`src/rtl/qpu_exu_bjp_resolve_pkg.sv`:
```
// Shared branch/jump op encodings and the sequential PC increment for the BJP resolve unit.
package qpu_exu_bjp_resolve_pkg;

    typedef enum logic [2:0] {
        BJP_OP_BEQ  = 3'd0,
        BJP_OP_BNE  = 3'd1,
        BJP_OP_JAL  = 3'd2,
        BJP_OP_RSVD = 3'd3,
        BJP_OP_BLT  = 3'd4,
        BJP_OP_BGE  = 3'd5,
        BJP_OP_BLTU = 3'd6,
        BJP_OP_BGEU = 3'd7
    } bjp_op_e;

    localparam int BJP_SEQ_INCR = 4;

endpackage

```
`src/rtl/qpu_exu_bjp_resolve_cmp.sv`:
```
// Combinational branch condition evaluator: (op, rs1, rs2) -> taken.
module qpu_exu_bjp_cmp
    import qpu_exu_bjp_resolve_pkg::*;
#(
    parameter int XLEN = 32
) (
    input  logic [2:0]      op,
    input  logic [XLEN-1:0] rs1,
    input  logic [XLEN-1:0] rs2,
    output logic            taken
);

    always_comb begin
        taken = 1'b0;
        case (bjp_op_e'(op))
            BJP_OP_BEQ:  taken = (rs1 == rs2);
            BJP_OP_BNE:  taken = (rs1 != rs2);
            BJP_OP_JAL:  taken = 1'b1;
            BJP_OP_BLT:  taken = ($signed(rs1) <  $signed(rs2));
            BJP_OP_BGE:  taken = ($signed(rs1) >= $signed(rs2));
            BJP_OP_BLTU: taken = (rs1 <  rs2);
            BJP_OP_BGEU: taken = (rs1 >= rs2);
            default:     taken = 1'b0;
        endcase
    end

endmodule

```
`src/rtl/qpu_exu_bjp_resolve.sv`:
```
// Branch/jump resolution: commit pulse, held flush request with corrected PC.
// Optional performance counters enabled by defining QPU_BJP_PERF_CNT_EN.
module qpu_exu_bjp_resolve
    import qpu_exu_bjp_resolve_pkg::*;
#(
    parameter int PC_SIZE = 32,
    parameter int XLEN    = 32
) (
    input  logic               clk,
    input  logic               rst_n,
    input  logic               bjp_i_valid,
    output logic               bjp_i_ready,
    input  logic [PC_SIZE-1:0] bjp_i_pc,
    input  logic [XLEN-1:0]    bjp_i_imm,
    input  logic [XLEN-1:0]    bjp_i_rs1,
    input  logic [XLEN-1:0]    bjp_i_rs2,
    input  logic [2:0]         bjp_i_op,
    input  logic               bjp_i_prdt_taken,
    output logic               bjp_cmt_valid,
    output logic               bjp_cmt_mispred,
    output logic               flush_req,
    output logic [PC_SIZE-1:0] flush_pc,
    input  logic               flush_ack
`ifdef QPU_BJP_PERF_CNT_EN
    ,
    output logic [31:0]        bjp_cnt_total,
    output logic [31:0]        bjp_cnt_mispred
`endif
);

    logic               taken;
    logic               accept;
    logic               mispred;
    logic [PC_SIZE-1:0] target;

    qpu_exu_bjp_cmp #(.XLEN(XLEN)) u_cmp (
        .op    (bjp_i_op),
        .rs1   (bjp_i_rs1),
        .rs2   (bjp_i_rs2),
        .taken (taken)
    );

    // Wrong-path branches arriving while a flush is pending are simply not accepted.
    assign bjp_i_ready = ~flush_req;
    assign accept      = bjp_i_valid & bjp_i_ready;
    assign mispred     = taken ^ bjp_i_prdt_taken;
    assign target      = taken ? (bjp_i_pc + bjp_i_imm[PC_SIZE-1:0])
                               : (bjp_i_pc + PC_SIZE'(BJP_SEQ_INCR));

    always_ff @(posedge clk or negedge rst_n) begin
        if (!rst_n) begin
            bjp_cmt_valid   <= 1'b0;
            bjp_cmt_mispred <= 1'b0;
        end else begin
            bjp_cmt_valid   <= accept;
            bjp_cmt_mispred <= accept & mispred;
        end
    end

    // accept and a pending flush are mutually exclusive, so set/clear never collide.
    always_ff @(posedge clk or negedge rst_n) begin
        if (!rst_n) begin
            flush_req <= 1'b0;
            flush_pc  <= '0;
        end else if (accept && mispred) begin
            flush_req <= 1'b1;
            flush_pc  <= target;
        end else if (flush_req && flush_ack) begin
            flush_req <= 1'b0;
        end
    end

`ifdef QPU_BJP_PERF_CNT_EN
    always_ff @(posedge clk or negedge rst_n) begin
        if (!rst_n) begin
            bjp_cnt_total   <= '0;
            bjp_cnt_mispred <= '0;
        end else if (accept) begin
            bjp_cnt_total <= bjp_cnt_total + 32'd1;
            if (mispred)
                bjp_cnt_mispred <= bjp_cnt_mispred + 32'd1;
        end
    end
`endif

endmodule

```
`config.mk`:
```
export PLATFORM = ihp-sg13g2
export DESIGN_NAME = qpu_exu_bjp_resolve
export DESIGN_NICKNAME = d
export VERILOG_FILES = /design/src/rtl/qpu_exu_bjp_resolve_pkg.sv /design/src/rtl/qpu_exu_bjp_resolve_cmp.sv /design/src/rtl/qpu_exu_bjp_resolve.sv
export SDC_FILE = /design/constraint.sdc
export NUM_CORES = 1
export LEC_CHECK = 0
export BUFFER_PORTS_ARGS = -buffer_cell sg13g2_buf_2
export CAP_MARGIN = 20
export CORE_ASPECT_RATIO = 0.5
export CORE_MARGIN = 22
export CORE_UTILIZATION = 50
export DETAILED_ROUTE_END_ITERATION = 10
export PLACE_DENSITY = 0.91
export SKIP_LAST_GASP = 1
export SLEW_MARGIN = 20
export SYNTH_ARGS = -nofsm -noshare
export SYNTH_HDL_FRONTEND = slang
export SYNTH_SLANG_ARGS = --single-unit
```
`constraint.sdc`:
```
create_clock -name clk -period 2.3 [get_ports clk]
set_input_delay 0.115 -clock clk [delete_from_list [all_inputs] [get_ports clk]]
set_output_delay 0.115 -clock clk [all_outputs]
set_load 0.01 [all_outputs]
```
==> flow_summary.toml, run 1 <==
[worst_setup_path]
cp.arrival_ns = 2.31
required_ns = 2.35
crit_path_start_kind = "input port"
cp_common_cell = "xor2_1"
worstSetupEndpointType = "flip-flop"
critPathKind = "input port to flip-flop"
critPathMaxStageDelay_ns = 0.21
worst-r2r-setup-slack_ns = 0.88
cp_cell_sequence = "buf_16 > xor2_1 > nor4_2 > nand4_1 > buf_2 > buf_2 > o21ai_1 > o21ai_1 > nand3_1 > a21oi_1 > or4_1 > a21o_2 > xor2_1 > buf_4 > buf_1 > mux2_1 > xor2_1 > mux2_1"
r2r_cells = 9
r2r-start = "flush_req$_DFFE_PN0P_"
r2r_end = "flush_pc[29]$_DFFE_PN0P_"
slowest_stage = "or4_1"
crit_fanout = 6

[route]
vias = 5638
drt_iter0_drc = 509
final_antenna_net_count = 0
drc = 0
vias_per_cell = 6.251
wirelength_microns = 22880
drt_first_pass_iters = 5
avgRoutedWirePerCell_microns = 25.36

[run_status]
status = "finished, final reports clean"

[finish]
fin_nets = 1035
syn_to_final_growth_pct = 21.26
antenna_cells = 0
fin_util = 0.6304
final_cells = 902
layout_commonest_cell = "buf_2"
layout-drive-gt1-share = 0.2273
fin_area_sq_mm = 0.01076
most-common-layout-cells = "buf_2 (174), nor2_1 (55), xnor2_1 (52)"

[placed_design]
place_inst = 871
numPortBuffers = 171
globalplace.congestion = 0.5381
dpl_cell_area_sq_mm = 0.01025
hpwlAfterDp_microns = 19450

[power_and_ir_drop]
leakagePower_nw = 468.6
p_per_area_mw_per_mm2 = 282.6
power_w = 0.003041
ir_drop_mv = 6.259

[floorplanning]
nWellTaps = 0
die_w_microns = 232.4
die_y_microns = 138.2
io_pins = 172
core_sq_mm = 0.01707
rows = 24
dieArea_sq_mm = 0.03212
initial_core_util = 0.5199

[logic_synthesis]
synthSimpleGateAreaFrac = 0.3429
ys.flop_type = "dfrbpq_1"
yosysSeqAreaShare = 0.1932
syn_area_per_cell_sq_um = 12.46
synthXorXnorAreaFrac = 0.1374
synth_cell_types = 35
synth_mux_area_frac = 0.09221
synth_comb_area_leader = "simple AND/OR/NAND/NOR gates"
yosysWarningCount = 1
synth_nets = 848
synth_area_sq_mm = 0.008874
ys_ff_latch = 35
synthCells = 712
synth_compound_area_frac = 0.1517

[global_routing]
grt_pass1_wl_microns = 34750
grt_max_degree = 9
track_usage = 0.08959
grt_overflow = 0
grt_pass1_vias = 5480
antenna_found_initial = 0

[worst_hold_path]
min_to = "flush_req$_DFFE_PN0P_"
min_path_type = "input port to flip-flop"
min_from = "flush_ack"
hold_depth = 3

[clock_network]
clock_latency_ns = 0.17
htreeDepth = 3
cts_tree = "built"
numCtsBuffers = 9
clockRootBuffer = "buf_8"
ctsLongestPathBuffers = 2
clk_pin_slew_worst_paths_ns = 0.03
ctsHoldBuffers = 0
clock-sinks = 35

[sta]
drv_fanout = 0
worst_pin_slew_ns = 0.3660
rsz0062_at_grt = "true"
layout_min_cycle_time_ns = 2.260
tns_ns = 0
clock_skew_ns = 0.004095
finalMaxSlewViolations = 0
period_share = 0.9826
setup_viol = 0
finalHoldViolCount = 0
slew-limit-headroom = 0.8540
max_freq_mhz = 442.5

[flow_run]
drv_cap = 0
## flip-flops by register name, summed over array words and instances, names as in the netlist
| signal | flops |
|---|---|
| flush_req | 1 |
| bjp_cmt_mispred | 1 |
| bjp_cmt_valid | 1 |
| flush_pc | 32 |
## worst max-delay path, delay by kind of cell
family	cells	cell delay (ns)
xor+xnor	3	0.35
mux	2	0.31
simple gates	4	0.63
compound gates	4	0.40
buf+inv	5	0.50
## worst max-delay path by stage
stage                        startpoint  cells past startpoint                       end
after floorplan           bjp_i_rs2[30]                     15   flush_pc[4]$_DFFE_PN0P_
after global placement    bjp_i_rs2[25]                     17  flush_pc[14]$_DFFE_PN0P_
after detailed placement  bjp_i_rs2[25]                     17  flush_pc[24]$_DFFE_PN0P_
after CTS                 bjp_i_rs2[25]                     17  flush_pc[24]$_DFFE_PN0P_
after global routing      bjp_i_rs1[27]                     18  flush_pc[29]$_DFFE_PN0P_
final                     bjp_i_rs1[27]                     18  flush_pc[29]$_DFFE_PN0P_
## layer usage
layer / part of all wire / vias to the layer above / routed length [microns] / global-route usage
Metal4: 0.041 / 2 / 930 / 0.0002743
Metal3: 0.38 / 201 / 8608 / 0.1235
Metal5: 0 / - / 0 / 0
Metal2: 0.58 / 2549 / 13340 / 0.2498
Metal1: - / 2886 / - / -
## layout make-up
| class | instances | area [sq um] |
|---|---|---|
| inverter | 42 | 228.6 |
| multi-input combinational | 588 | 6427 |
| clock inverter | 5 | 27.22 |
| timing repair buffer | 223 | 2152 |
| clock buffer | 9 | 212.3 |
| sequential | 35 | 1715 |
| fill | 890 | 6309 |
## what timing repair did
action | CTS | global route
setup buffers | 0 | 17
gates resized for setup | 0 | 13
setup endpoints to repair | 0 | 32
## logic make-up after synthesis
family	after synthesis
buffers and inverters	89
AND/OR/NAND/NOR	330
multiplexers	45
AO/OA/AOI/OAI	129
flip-flops	35
XOR/XNOR	84
## cell usage after synthesis (11+ instances only)
cell / instances / area (sq um)
inv_1: 42 / 228.6
nand3_1: 22 / 199.6
o21ai_1: 47 / 426.4
dfrbpq_1: 35 / 1715
a221oi_1: 19 / 275.8
buf_1: 32 / 232.2
mux2_1: 44 / 798.3
nand4_1: 23 / 250.4
and2_1: 24 / 217.7
nor4_1: 17 / 185.1
nor3_1: 34 / 308.4
a22oi_1: 11 / 119.3
a21oi_1: 38 / 344.7
nand2_1: 51 / 370.1
xnor2_1: 52 / 754.8
nand2b_1: 42 / 381.0
a21o_1: 13 / 165.1
nor2b_1: 20 / 181.4
nor2_1: 55 / 399.2
xor2_1: 32 / 464.5
## report_power, final
group | internal, W | switching [W]
Sequential | 0.00120 | 0.0000981
Combinational | 0.000658 | 0.000608
Clock | 0.000293 | 0.000178
## per-stage QoR
stage | hold slack (ns) | setup WS (ns)
5_1_grt | 0.1618 | -0.09167
4_1_cts | 0.1545 | 0.05156
2_1_floorplan | 0.2120 | 0.04784
3_5_place_dp | 0.2951 | -0.1181
3_3_place_gp | 0.2902 | -0.005310
6_report | 0.1624 | 0.04009
(Power assumes the default switching activity.)
==> run 2, diff against run 1 <==
--- a/config.mk
+++ b/config.mk
@@ -8,12 +8,11 @@
 export BUFFER_PORTS_ARGS = -buffer_cell sg13g2_buf_2
 export CAP_MARGIN = 20
 export CORE_ASPECT_RATIO = 0.5
-export CORE_MARGIN = 22
 export CORE_UTILIZATION = 50
 export DETAILED_ROUTE_END_ITERATION = 10
 export PLACE_DENSITY = 0.91
 export SKIP_LAST_GASP = 1
-export SLEW_MARGIN = 20
+export SLEW_MARGIN = 0
 export SYNTH_ARGS = -nofsm -noshare
 export SYNTH_HDL_FRONTEND = slang
 export SYNTH_SLANG_ARGS = --single-unit
==> flow_summary.toml, run 2 (same netlist as run 1, synthesis figures left out) <==
[floorplanning]
initial_core_util = 0.5212
rows = 24
core_sq_mm = 0.01703
nWellTaps = 0
dieArea_sq_mm = 0.02887
io_pins = 172
die_w_microns = 223.4
die_y_microns = 129.2

[worst_setup_path]
r2r-start = "flush_req$_DFFE_PN0P_"
worstSetupEndpointType = "flip-flop"
cp.arrival_ns = 2.27
critPathKind = "input port to flip-flop"
crit_fanout = 7
critPathMaxStageDelay_ns = 0.18
worst-r2r-setup-slack_ns = 0.87
endpoint = "flush_pc[18]$_DFFE_PN0P_"
cp_cell_sequence = "buf_2 > xor2_1 > nor4_2 > nand4_1 > buf_2 > o21ai_1 > o21ai_1 > buf_1 > nand2_1 > nor4_1 > or4_1 > a21o_2 > buf_1 > xnor2_1 > buf_8 > mux2_1 > xnor2_1 > mux2_1"
crit_path_start_kind = "input port"
r2r_cells = 9
critical_path.startpoint = "bjp_i_rs2[26]"
required_ns = 2.35
slowest_stage = "nor4_2"
r2r_end = "flush_pc[12]$_DFFE_PN0P_"

[global_routing]
metal3_usage = 0.1295
grt_overflow = 0
grt_pass1_wl_microns = 33540
grt_use_metal4 = 0.0008091
top_usage_layer = "Metal2"
antenna_found_initial = 0
grt_pass1_vias = 5343
grt_max_degree = 9
track_usage = 0.09783
use_metal2 = 0.2845

[power_and_ir_drop]
clockPowerShare = 0.154
leakagePower_nw = 461.5
p_switching_w = 0.0008697
power_frac_comb = 0.413
ir_drop_mv = 6.058
seqPwrFrac = 0.433
p_per_area_mw_per_mm2 = 282.9
power.share.switching = 0.2885
p_int_w = 0.002144

[clock_network]
ctsLongestPathBuffers = 2
clock_latency_ns = 0.17
clockRootBuffer = "buf_8"
numCtsBuffers = 9
cts_tree = "built"
ctsHoldBuffers = 0
clk_pin_slew_worst_paths_ns = 0.03
clock-sinks = 35
htreeDepth = 3

[finish]
largest_reg_flops = 32
fin_nets = 1030
most-common-layout-cells = "buf_2 (175), nor2_1 (55), xnor2_1 (52)"
fin_util = 0.6256
largest_register = "flush_pc"
fin_area_sq_mm = 0.01065
antenna_cells = 0
syn_to_final_growth_pct = 20.04
layout_commonest_cell = "buf_2"
layout-drive-gt1-share = 0.2297

[route]
vias = 5656
wirelength_microns = 22470
drc = 0
drt_first_pass_iters = 4
vias_per_cell = 6.305
avgRoutedWirePerCell_microns = 25.05
drt_iter0_drc = 512
final_antenna_net_count = 0

[sta]
period_share = 0.9671
layout_min_cycle_time_ns = 2.224
finalMaxSlewViolations = 0
tns_ns = 0
slew-limit-headroom = 0.8729
finalWorstSetupSlack_ns = 0.07557
holdWs_ns = 0.1380
worst_pin_slew_ns = 0.3187
max_freq_mhz = 449.6
finalHoldViolCount = 0
setup_viol = 0
rsz0062_at_grt = "true"
drv_fanout = 0
clock_skew_ns = 0.002801

[placed_design]
numPortBuffers = 171
globalplace.congestion = 0.5800
dpl_worst_slack_ns = -0.08166
dpl_cell_area_sq_mm = 0.01033
hpwlAfterDp_microns = 19050

[flow_run]
drv_cap = 0

[run_status]
status = "finished, final reports clean"

[worst_hold_path]
min_path_type = "input port to async pin"
==> run 2: metal layers <==
layer | vias up | wire (microns)
Metal1 | 2865 | -
Metal2 | 2533 | 12590
Metal3 | 258 | 8506
Metal4 | 0 | 1375
Metal5 | - | 0
==> run 2: power by group through the flow <==
stage,combinational (W),clock [W],sequential [W]
floorplan,0.000672,0,0.00135
finish,0.00124,0.000465,0.00130
global route,0.00135,0.000501,0.00133
detailed placement,0.00122,0,0.00131
CTS,0.00122,0.000473,0.00131
global placement,0.00118,0,0.00130
==> run 2: repair_timing <==
| item | 4_1_cts | 5_1_grt |
|---|---|---|
| setup buffers | 0 | 8 |
| hold endpoints to repair | 0 | 0 |
| resized for setup | 0 | 5 |
| setup endpoints to repair | 0 | 23 |
==> run 2: how the worst min path moves through the flow <==
stage	startpoint	end	slack, ns
after floorplan	rst_n	bjp_cmt_mispred$_DFF_PN0_	0.21
after global placement	flush_pc[2]$_DFFE_PN0P_	flush_pc[2]$_DFFE_PN0P_	0.29
after detailed placement	flush_pc[2]$_DFFE_PN0P_	flush_pc[2]$_DFFE_PN0P_	0.29
after CTS	rst_n	flush_pc[6]$_DFFE_PN0P_	0.13
after global routing	rst_n	flush_pc[4]$_DFFE_PN0P_	0.12
final	rst_n	flush_pc[6]$_DFFE_PN0P_	0.14
==> run 2: through the flow <==
| step | total power [W] | cells |
|---|---|---|
| detailed placement | 0.002529 | 875 |
| global placement | 0.002481 | 875 |
| CTS | 0.003004 | 889 |
| floorplan | 0.002017 | 712 |
| global route | 0.003180 | 897 |
| finish | 0.003014 | 897 |
==> run 2: area by class of cell <==
| type | instances | area, sq um |
|---|---|---|
| multi-input cells | 588 | 6427 |
| fillers | 950 | 6374 |
| repair buffers | 218 | 2043 |
| flip-flops and latches | 35 | 1715 |
| inverters | 42 | 228.6 |
| clock buffers | 9 | 212.3 |
| clock inverters | 5 | 27.22 |
==> run 2: worst max-delay path, delay by kind of cell <==
| family | cells | cell delay [ns] |
|---|---|---|
| buffers and inverters | 5 | 0.51 |
| XOR/XNOR | 3 | 0.37 |
| AO/OA/AOI/OAI | 3 | 0.38 |
| AND/OR/NAND/NOR | 5 | 0.57 |
| multiplexers | 2 | 0.31 |
